==> src/rtl/bit_serial_adder.sv <==
// Bit-serial ripple adder: one full-adder slice per clock, LSB first, WIDTH cycles per sum.
// Optional two's-complement overflow output enabled by defining BIT_SERIAL_ADDER_OVF_EN.
module bit_serial_adder #(
    parameter int unsigned WIDTH = 8
) (
    input  logic             clk,
    input  logic             rst_n,
    input  logic             start,
    input  logic [WIDTH-1:0] a,
    input  logic [WIDTH-1:0] b,
    input  logic             ci,
    output logic             busy,
    output logic             done,
    output logic [WIDTH-1:0] s,
    output logic             co
`ifdef BIT_SERIAL_ADDER_OVF_EN
    ,
    output logic             ovf
`endif
);

    localparam int unsigned CNT_W = (WIDTH > 1) ? $clog2(WIDTH) : 1;

    typedef enum logic [1:0] {
        IDLE  = 2'd0,
        SHIFT = 2'd1,
        DONE  = 2'd2
    } state_t;

    state_t           state;
    state_t           state_nxt;
    logic [WIDTH-1:0] a_sh;
    logic [WIDTH-1:0] b_sh;
    logic [WIDTH-1:0] res;
    logic             carry;
    logic [CNT_W-1:0] cnt;

    logic             last_bit;
    logic             sum_bit;
    logic             carry_out;

    // Single full-adder slice on the current operand LSBs
    assign sum_bit   = a_sh[0] ^ b_sh[0] ^ carry;
    assign carry_out = (a_sh[0] & b_sh[0]) | (carry & (a_sh[0] ^ b_sh[0]));
    assign last_bit  = (cnt == CNT_W'(WIDTH - 1));

    always_ff @(posedge clk or negedge rst_n) begin
        if (!rst_n) begin
            state <= IDLE;
        end else begin
            state <= state_nxt;
        end
    end

    always_comb begin
        state_nxt = state;
        case (state)
            IDLE, DONE: state_nxt = start ? SHIFT : IDLE;
            SHIFT:      state_nxt = last_bit ? DONE : SHIFT;
            default:    state_nxt = IDLE;
        endcase
    end

    // Status flags registered from the next state so they line up with the state register
    always_ff @(posedge clk or negedge rst_n) begin
        if (!rst_n) begin
            busy <= 1'b0;
            done <= 1'b0;
        end else begin
            busy <= (state_nxt == SHIFT);
            done <= (state_nxt == DONE);
        end
    end

    always_ff @(posedge clk or negedge rst_n) begin
        if (!rst_n) begin
            a_sh  <= '0;
            b_sh  <= '0;
            res   <= '0;
            carry <= 1'b0;
            cnt   <= '0;
            s     <= '0;
            co    <= 1'b0;
`ifdef BIT_SERIAL_ADDER_OVF_EN
            ovf   <= 1'b0;
`endif
        end else begin
            case (state)
                IDLE, DONE: begin
                    if (start) begin
                        a_sh  <= a;
                        b_sh  <= b;
                        carry <= ci;
                        cnt   <= '0;
                    end
                end
                SHIFT: begin
                    a_sh  <= a_sh >> 1;
                    b_sh  <= b_sh >> 1;
                    res   <= {sum_bit, res[WIDTH-1:1]};
                    carry <= carry_out;
                    cnt   <= cnt + CNT_W'(1);
                    // Publish the result only on the final slice
                    if (last_bit) begin
                        s   <= {sum_bit, res[WIDTH-1:1]};
                        co  <= carry_out;
`ifdef BIT_SERIAL_ADDER_OVF_EN
                        ovf <= carry ^ carry_out;
`endif
                    end
                end
                default: begin
                    cnt <= '0;
                end
            endcase
        end
    end

endmodule

==> config.mk <==
export PLATFORM = asap7
export DESIGN_NAME = bit_serial_adder
export DESIGN_NICKNAME = d
export VERILOG_FILES = /design/src/rtl/bit_serial_adder.sv
export SDC_FILE = /design/constraint.sdc
export NUM_CORES = 1
export LEC_CHECK = 0
export BUFFER_PORTS_ARGS = -buffer_cell BUFx4_ASAP7_75t_R
export CAP_MARGIN = 20
export CORE_UTILIZATION = 40
export CORNER = BC
export CTS_BUF_LIST = BUFx4_ASAP7_75t_R
export DETAILED_ROUTE_END_ITERATION = 12
export SLEW_MARGIN = 20
export SYNTH_ARGS = -nofsm -noshare
export SYNTH_HDL_FRONTEND = slang
export SYNTH_SLANG_ARGS = --single-unit
==> constraint.sdc <==
# times in ps, capacitances in fF
create_clock -name clk -period 325 [get_ports clk]
set_clock_uncertainty 20 [all_clocks]
set_input_delay 65 -clock clk [delete_from_list [all_inputs] [get_ports clk]]
set_output_delay 65 -clock clk [all_outputs]
set_load 2 [all_outputs]
* Word-level counts from Yosys, hierarchy flattened
Index checks and enable logic that the tools add are counted.
** Cells by class
- $add $sub $neg :: 1
- Equal/unequal tests :: 6
- Muxes and demuxes :: 11
- Bitwise gates (word level) :: 5
- Reduce and logical (&&, ||, !) cells :: 5
** Operators with widths (number)
- 8-bit case mux with 2 select lines :: 2
- 8-bit 2-to-1 mux :: 2
- 3-bit case mux with 2 select lines :: 1
- 2-bit by 1-bit equality test with 1-bit output (second input constant) :: 2
- 2-bit equality test (second input constant) :: 2
- 2-bit case mux with 2 select lines :: 1
- 2-bit AND reduction :: 2
- 3-bit by 1-bit adder with 3-bit output (second input constant) :: 1
- 3-bit equality test (second input constant) :: 1
- 3-bit 2-to-1 mux :: 1
- 1-bit AND :: 2
- 2-bit logical NOT :: 1
- 1-bit 2-to-1 mux :: 2
- 2-bit 2-to-1 mux :: 1
- 2-bit != test (second input constant) :: 1
- 1-bit case mux with 2 select lines :: 1
- 2-bit nonzero test :: 1
- 2-bit OR reduction :: 1
- 1-bit bitwise XOR :: 2
- 1-bit OR :: 1
** Word-level totals
- Bits in registers :: 41
- Bits of input ports :: 20
- Logic and storage cells :: 38

* Logic depth before layout (Yosys ltp)
Gate-level depths: netlist of run 1.
- Depth after elaboration :: 4
- Depth in mapped cells :: 6
- Depth with buffers taken out :: 5

* Worst setup path before layout of run 1
Ideal clock, no wire load.
- Path type :: register -> output
- Start :: register busy
- End :: output port busy
- Arrival time :: 106.1 ps
- Required time :: 240.0 ps
- Setup slack :: 133.9 ps
- Cell stages (with the launch flop) :: 5
- Path buffers :: 3
- Cells stage by stage :: DFFASRHQNx1 > BUFx6f > INVx2 > BUFx3 > BUFx3
** RTL lines
- start, declared :: RTL line 12 : output logic busy,
- start signal, assigned :: RTL line 70 : busy <= (state_nxt == SHIFT);
No word-level cell between the ends.

* Worst setup path after layout of run 1
- Start :: register busy
- End :: output port busy
No word-level cell between the ends.

==> results of run 1 <==
==> final cells by class <==
class                      instances  area share [%]
inverter                          33            3.99
clock buffer                       5            1.30
clock inverter                     2           0.335
tie                               38            4.25
multi-input combinational        117            39.9
tap                               66            4.92
timing repair buffer              33            8.49
sequential                        38            36.8
==> flip-flops by register name, indices dropped and copies added (netlist names) <==
signal / count
cnt: 3
s: 8
a_sh: 8
busy: 1
done: 1
co: 1
res: 7
carry: 1
b_sh: 8
==> Yosys cell counts (all sizes together) <==
cell / number / area [µm²]
OA31: 14 / 3.06
AOI21: 15 / 1.75
OR4: 1 / 0.117
AO31: 1 / 0.233
AND3: 22 / 1.92
OR3: 3 / 0.277
AND4: 8 / 0.816
AO32: 2 / 0.233
NOR2: 2 / 0.175
AO21: 6 / 0.525
INV: 33 / 1.56
AND2: 4 / 0.408
DFFASRHQN: 38 / 14.4
AO22: 2 / 0.262
NAND2: 2 / 0.175
FA: 1 / 0.204
AO211: 14 / 3.27
TIEHI: 1 / 0.0437
XOR2: 1 / 0.160
OA21: 16 / 1.63
OAI21: 1 / 0.117
NOR3: 1 / 0.160
OA211: 1 / 0.117
BUF: 19 / 1.69
==> per-stage QoR <==
| stage | utilization, % | std cells | hold slack, ps |
|---|---|---|---|
| 6_report | 48.4 | 332 | 9.13 |
| 5_1_grt | 48.4 | 332 | 12.0 |
| 4_1_cts | 48.4 | 332 | 14.1 |
| 3_5_place_dp | 47.6 | 325 | 19.3 |
| 3_3_place_gp | 47.6 | 325 | 19.0 |
| 2_1_floorplan | - | 245 | 17.7 |
==> routing by layer <==
metal  track usage (%)  up-vias  routed length (µm)
M7                   0        -                   0
M6                   0        0                   0
M5                2.34        0                  23
M4                1.70       25                  33
M3                10.8       94                 261
M2                13.8     1161                 233
M1                   -      797                   -
==> how the worst min path moves through the flow <==
stage	startpoint	end	slack, ps	depth (start not counted)
6_report	rst_n	b_sh[4]	9	1
2_1_floorplan	res[1]	res[1]	18	1
4_1_cts	rst_n	b_sh[4]	14	1
3_5_place_dp	res[1]	res[1]	19	1
5_1_grt	rst_n	b_sh[4]	12	1
3_3_place_gp	res[1]	res[1]	19	1
==> power breakdown <==
group | internal [µW] | total (µW) | switching [µW]
Clock | 39.6 | 98.8 | 59.2
Combinational | 290 | 556 | 266
Sequential | 308 | 366 | 57.9
Total | 638 | 1020 | 383
==> kinds of logic (layout without fill, tap and decap cells) <==
kind of cell / Yosys count / after routing / share of synthesized area [%]
buffers and inverters: 52 / 73 / 9.76
AND/OR/NAND/NOR: 43 / 43 / 12.2
XOR/XNOR: 1 / 1 / 0.481
AO/OA/AOI/OAI: 72 / 72 / 33.6
other: 1 / 38 / 0.131
flip-flops: 38 / 38 / 43.2
adder cells (fa/ha/maj): 1 / 1 / 0.613
==> worst max-delay path: cells and delay by family (launching register included) <==
family	cells	cell delay, ps
DFF	1	47
buffers and inverters	2	78
==> impl_metrics.csv, run 1 <==
group,metric,value,unit
yosys,ys_warn_count,1,
clocking,clock_latency,41,ps
global_routing,grt_max_degree,49,
worst_setup_path,rr_endpoint,"co",
clocking,cts-resized-gates,0,
finish,seqCellArea,14.4,µm²
placement,placed_area,38.5,µm²
status,status,"complete, no violations",
worst_setup_path,worstPathRequired,240,ps
worst_setup_path,r2r_cells,4,
detailed_routing,drc,0,
detailed_routing,drt-total-wl,552,µm
clocking,cts_setup_buffers,0,
clocking,cts.sinks,38,
worst_setup_path,r2r_start,"done",
global_routing,grt_pass1_vias,1979,
finish,drive_above_1_share,35.7,%
floorplan,die_y,11.1,µm
yosys,ys_seq_elements,38,
finish,multiInputGateArea,15.6,µm²
yosys,ys_seq_area_share,43.2,%
global_routing,grt_usage,5.84,%
finish,layout.nets,287,
detailed_routing,via_count,2077,
clocking,clock_tree.root_cell,"BUFx4",
timing,worst_slack,63.8,ps
worst_setup_path,worst_ep_arrival_time,176,ps
floorplan,die_area,124,µm²
power_and_ir_drop,power_leakage,0.0175,µW
detailed_routing,first_pass_iters,2,
worst_setup_path,startpoint,"busy",
yosys,yosysUniqueCellTypes,30,
floorplan,rows,33,
worst_hold_path,hp-class,"in2async",
detailed_routing,first_iter_violations,83,
yosys,synth.avg_cell_area,0.160,µm²
timing,rsz0062_at_grt,"false",
clocking,cts_hold_buf,0,
timing,setup_viol,0,
worst_setup_path,path_class,"reg2out",
detailed_routing,via_per_inst,6.26,
placement,dp.final_hpwl,368,µm
timing,finalHoldViolations,0,
timing,finalCriticalPeriod,261,ps
worst_setup_path,cp_max_fo,34,
timing,finalSetupTns,0,ps
yosys,syn_area,33.3,µm²
worst_setup_path,critPathLaunchType,"flop",
timing,drv_slew,0,
power_and_ir_drop,power_density,26100,nW/µm²
detailed_routing,drt.antenna.violating_nets,0,
placement,gp_congestion,0.511,
timing,worst_pin_slew,104,ps
placement,place_ws,108,ps
floorplan,initial_core_util,41.2,%
finish,final_cell_mix,"DFFASRHQNx1, TIEHIx1, BUFx4",
global_routing,overflow,0,
floorplan,die_x,11.1,µm
finish,design_area,39.1,µm²
floorplan,ios,31,
yosys,synth_cells,208,
finish,area_growth,17.5,%
clocking,path_clk_slew,17,ps
worst_setup_path,crit_chain,"INVx2 -> BUFx4",
timing,slew_headroom,67.5,%
worst_setup_path,rrSetupSlack,107,ps
power_and_ir_drop,finalPower,1020,µW
worst_setup_path,end_kind,"output pin",
timing,period_share,80.4,%
placement,port_buffers,30,
job,cap_violations,0,
worst_setup_path,slowest_stage,"DFFASRHQNx1",
finish,antennaDiodeCount,0,
worst_setup_path,crit_end,"busy",
floorplan,core-area,80.8,µm²
clocking,clock_path_buffers,2,
global_routing,grt_pass1_wl,924,µm
detailed_routing,drt-wirelength-per-cell,1.66,µm
clocking,htree_num_levels,2,
worst_setup_path,cp_slowest_stage_delay,47,ps
finish,num-fill-cells,448,
clocking,cts_buffers,5,
clocking,cts_tree,"done",
power_and_ir_drop,peakVddDrop,4.73,mV
timing,max_freq,3830,MHz
No activity file was read; power rests on OpenSTA's default activity.
==> run 2: changes to the inputs <==
Clock period 325 ps to 246 ps, I/O delays scaled along.
==> impl_metrics.csv, run 2 (same netlist as run 1, synthesis figures left out) <==
group,metric,value,unit
status,status,"complete, no violations",
global_routing,grt_usage,5.79,%
detailed_routing,via_per_inst,6.10,
floorplan,die_area,124,µm²
clocking,clock_tree.root_cell,"BUFx4",
timing,max_freq,4540,MHz
timing,setup_viol,0,
power_and_ir_drop,power_density,34500,nW/µm²
timing,worst_pin_slew,97.5,ps
detailed_routing,drt.antenna.violating_nets,0,
placement,placed_area,38.8,µm²
clocking,cts_buffers,5,
finish,area_growth,18.7,%
floorplan,die_x,11.1,µm
job,cap_violations,0,
worst_setup_path,rrSetupSlack,32,ps
worst_setup_path,cp_max_fo,19,
finish,layout.nets,291,
global_routing,overflow,0,
floorplan,ios,31,
worst_setup_path,path_class,"reg2out",
worst_setup_path,worstPathRequired,177,ps
power_and_ir_drop,power_leakage,0.0178,µW
worst_setup_path,end_kind,"output pin",
clocking,cts_tree,"done",
global_routing,grt_pass1_vias,1935,
timing,period_share,89.5,%
detailed_routing,drt-total-wl,555,µm
timing,finalHoldViolations,0,
clocking,clock_latency,41,ps
clocking,clock_path_buffers,2,
worst_setup_path,crit_chain,"INVx2 -> BUFx4",
timing,worst_slack,25.9,ps
detailed_routing,drt-wirelength-per-cell,1.65,µm
worst_setup_path,rr_endpoint,"co",
worst_setup_path,r2r_cells,4,
worst_setup_path,r2r_start,"cnt[1]",
floorplan,initial_core_util,41.2,%
placement,port_buffers,30,
placement,dp.final_hpwl,379,µm
floorplan,rows,33,
finish,largestRegisters,"a_sh x8, b_sh x8, s x8",
placement,gp_congestion,0.527,
timing,slew_headroom,69.5,%
timing,drv_slew,0,
worst_setup_path,critPathLaunchType,"flop",
worst_hold_path,hp-class,"in2async",
finish,final_cell_mix,"DFFASRHQNx1, TIEHIx1, BUFx4",
timing,rsz0062_at_grt,"false",
floorplan,die_y,11.1,µm
clocking,path_clk_slew,16,ps
clocking,htree_num_levels,2,
placement,place_ws,34.9,ps
timing,finalCriticalPeriod,220,ps
clocking,cts-resized-gates,0,
worst_setup_path,cp_slowest_stage_delay,46,ps
timing,finalSetupTns,0,ps
worst_setup_path,worst_ep_arrival_time,151,ps
detailed_routing,m3RoutedLength,258,µm
detailed_routing,first_iter_violations,67,
finish,design_area,39.5,µm²
detailed_routing,routedLengthm2,243,µm
clocking,cts.sinks,38,
power_and_ir_drop,peakVddDrop,6.94,mV
floorplan,core-area,80.8,µm²
detailed_routing,first_pass_iters,3,
worst_setup_path,slowest_stage,"DFFASRHQNx1",
finish,antennaDiodeCount,0,
global_routing,grt_pass1_wl,913,µm
detailed_routing,dr_wl_m4,29,µm
finish,drive_above_1_share,36.7,%
global_routing,grt_max_degree,49,
detailed_routing,drc,0,
detailed_routing,via_count,2049,
==> run 2: repair_timing <==
item	4_1_cts	5_1_grt
setup buffers	0	0
endpoints found under the hold margin	3	0
hold buffers	1	0
==> run 2: power by group <==
| group | internal [µW] | switching [µW] | leakage (µW) |
|---|---|---|---|
| clock | 67.9 | 72.9 | 0.000533 |
| sequential | 407 | 73.0 | 0.00452 |
| combinational | 390 | 356 | 0.0128 |
| total | 865 | 501 | 0.0178 |
==> run 2: through the flow <==
stage	cells	hold WS, ps	power [µW]	utilization (%)
global placement	328	18.9	1230	47.9
global route	336	9.82	1410	48.9
detailed placement	328	19.2	1230	47.9
CTS	336	10.9	1370	48.9
floorplan	245	12.3	1140	-
finish	336	8.94	1370	48.9
==> run 2: cell type report <==
class                      count  area (µm²)
fill                         444        41.3
multi-input combinational    117        15.6
sequential                    38        14.4
timing repair buffer          37        3.66
tap                           66        1.92
tie                           38        1.66
inverter                      33        1.56
clock buffer                   7       0.714
==> run 2: how the worst max path moves through the flow <==
stage / startpoint / end / slack [ps] / depth (start not counted)
after CTS: done / done / 25 / 2
after global routing: done / done / 19 / 2
after floorplan: cnt[1] / co / 63 / 5
final: busy / busy / 26 / 2
after global placement: cnt[1] / co / 38 / 4
after detailed placement: cnt[1] / co / 35 / 4
==> run 2: worst max-delay path: cells and delay by family, from the launching register on <==
kind	cells	cell delay, ps
buf+inv	2	60
flops	1	46
==> run 2: per-layer routing <==
layer,vias to the layer above,part of all wire (%),track usage [%]
M1,805,-,-
M2,1141,44,13.5
M3,77,46,10.8
M4,26,5.2,1.63
M5,0,4.3,2.54
M6,0,0,0
M7,-,0,0
==> run 3: changes to the inputs <==
Settings changed: CORE_UTILIZATION 40 to 55, PLACE_DENSITY set to 0.78.
Clock period 246 ps to 240 ps, I/O delays scaled along.
==> impl_metrics.csv, run 3 (same netlist as run 1, synthesis figures left out) <==
group,metric,value,unit
power_and_ir_drop,finalPower,1420,µW
global_routing,grt_max_degree,49,
clocking,htree_num_levels,2,
worst_setup_path,cp_max_fo,10,
timing,finalCriticalPeriod,228,ps
timing,drv_slew,0,
placement,dp.cells,321,
floorplan,die_area,95.7,µm²
clocking,cts_setup_buffers,0,
timing,finalHoldViolations,0,
floorplan,core-area,58.4,µm²
worst_setup_path,worstPathRequired,172,ps
global_routing,grt_pass1_vias,1944,
timing,setup_viol,0,
finish,fin_cells,330,
floorplan,rows,28,
finish,largestRegisters,"a_sh x8, b_sh x8, s x8",
worst_setup_path,critPathLaunchType,"flop",
floorplan,ios,31,
finish,drive_above_1_share,37.6,%
detailed_routing,first_pass_iters,3,
power_and_ir_drop,power_density,35700,nW/µm²
global_routing,overflow,0,
placement,dp.final_hpwl,376,µm
worst_setup_path,end_kind,"output pin",
job,cap_violations,0,
timing,rsz0062_at_grt,"false",
finish,area_growth,19.0,%
finish,layout.nets,294,
worst_setup_path,slowest_stage,"DFFASRHQNx1",
power_and_ir_drop,peakVddDrop,7.62,mV
detailed_routing,via_count,2084,
clocking,clock_path_buffers,2,
timing,finalSetupTns,0,ps
power_and_ir_drop,swShare,36.9,%
detailed_routing,drc,0,
finish,antennaDiodeCount,0,
detailed_routing,via_per_inst,6.32,
clocking,cts_tree,"done",
worst_setup_path,crit_chain,"INVx2 -> BUFx4",
power_and_ir_drop,internal-power,894,µW
timing,hold_slack,3.93,ps
timing,max_freq,4390,MHz
status,status,"complete, no violations",
detailed_routing,drt-total-wl,528,µm
detailed_routing,first_iter_violations,40,
clocking,cts.sinks,38,
detailed_routing,drt-wirelength-per-cell,1.60,µm
global_routing,grt_usage,7.06,%
worst_setup_path,cp_slowest_stage_delay,62,ps
clocking,cts_hold_buf,1,
power_and_ir_drop,pwr-share-clk,9.9,%
placement,gp_congestion,0.514,
finish,final_cell_mix,"DFFASRHQNx1, TIEHIx1, BUFx4",
clocking,clock_latency,41,ps
power_and_ir_drop,combinationalPowerShare,55.2,%
worst_setup_path,path_class,"reg2out",
detailed_routing,drt.antenna.violating_nets,0,
floorplan,die_x,9.78,µm
worst_setup_path,worst_ep_arrival_time,160,ps
power_and_ir_drop,sequentialPowerShare,35.0,%
timing,slew_headroom,68.9,%
worst_hold_path,hp-class,"in2async",
floorplan,initial_core_util,57.1,%
clocking,cts_buffers,5,
clocking,path_clk_slew,16,ps
timing,period_share,95.0,%
power_and_ir_drop,power_leakage,0.0182,µW
clocking,cts-resized-gates,0,
worst_setup_path,rrSetupSlack,28,ps
timing,worst_pin_slew,99.6,ps
clocking,clock_tree.root_cell,"BUFx4",
placement,port_buffers,30,
power_and_ir_drop,switching_power,523,µW
global_routing,grt_pass1_wl,889,µm
floorplan,die_y,9.78,µm
run 3: cell count changes in the layout (fill, tap and decap cells not counted):
| cell | previous run | this run |
|---|---|---|
| BUFx3 | 6 | 7 |
| BUFx4 | 37 | 36 |
| BUFx6f | 0 | 2 |
| INVx2 | 1 | 3 |
run 3: layout make-up:
cell class | instances | area [µm²]
sequential | 38 | 14.4
multi-input combinational | 117 | 15.6
tap | 56 | 1.63
clock inverter | 2 | 0.117
fill | 285 | 18.7
timing repair buffer | 40 | 4.04
clock buffer | 6 | 0.612
tie | 38 | 1.66
inverter | 33 | 1.56
run 3: stage by stage:
stage	util (%)	setup WS (ps)	instance area, µm²
floorplan	-	57.4	34.9
global placement	66.5	33.2	38.8
detailed placement	66.5	29.9	38.8
CTS	67.9	11.3	39.6
global route	67.9	6.64	39.6
finish	67.9	12.1	39.6
run 3: power by group through the flow:
stage | registers (µW) | clock network [µW] | logic [µW]
6_report | 495 | 140 | 782
5_1_grt | 503 | 148 | 814
4_1_cts | 496 | 142 | 784
3_5_place_dp | 503 | 0 | 781
3_3_place_gp | 501 | 0 | 772
2_1_floorplan | 489 | 0 | 678
run 3: critical path: cells and delay by family, from the launching register on:
family	cells	cell delay [ps]
buf+inv	2	55
flops	1	62
run 3: routing by layer:
layer	global-route usage (%)	vias to the layer above	wire length (µm)
M2	16.3	1155	201
M4	2.22	22	44
M1	-	812	-
M6	0	0	0
M7	0	-	0
M3	13.7	95	263
M5	2.45	0	19
run 3: path summary, 6_finish.rpt:
check                             from  endpoint  cells past startpoint
worst max register to register  cnt[1]        co                      4
min in group clk                 start    cnt[2]                      3
worst min-delay path             rst_n   b_sh[4]                      2
max in group asynchronous        rst_n   a_sh[2]                      2
worst max-delay path              busy      busy                      2
worst min register to register    s[5]      s[5]                      1
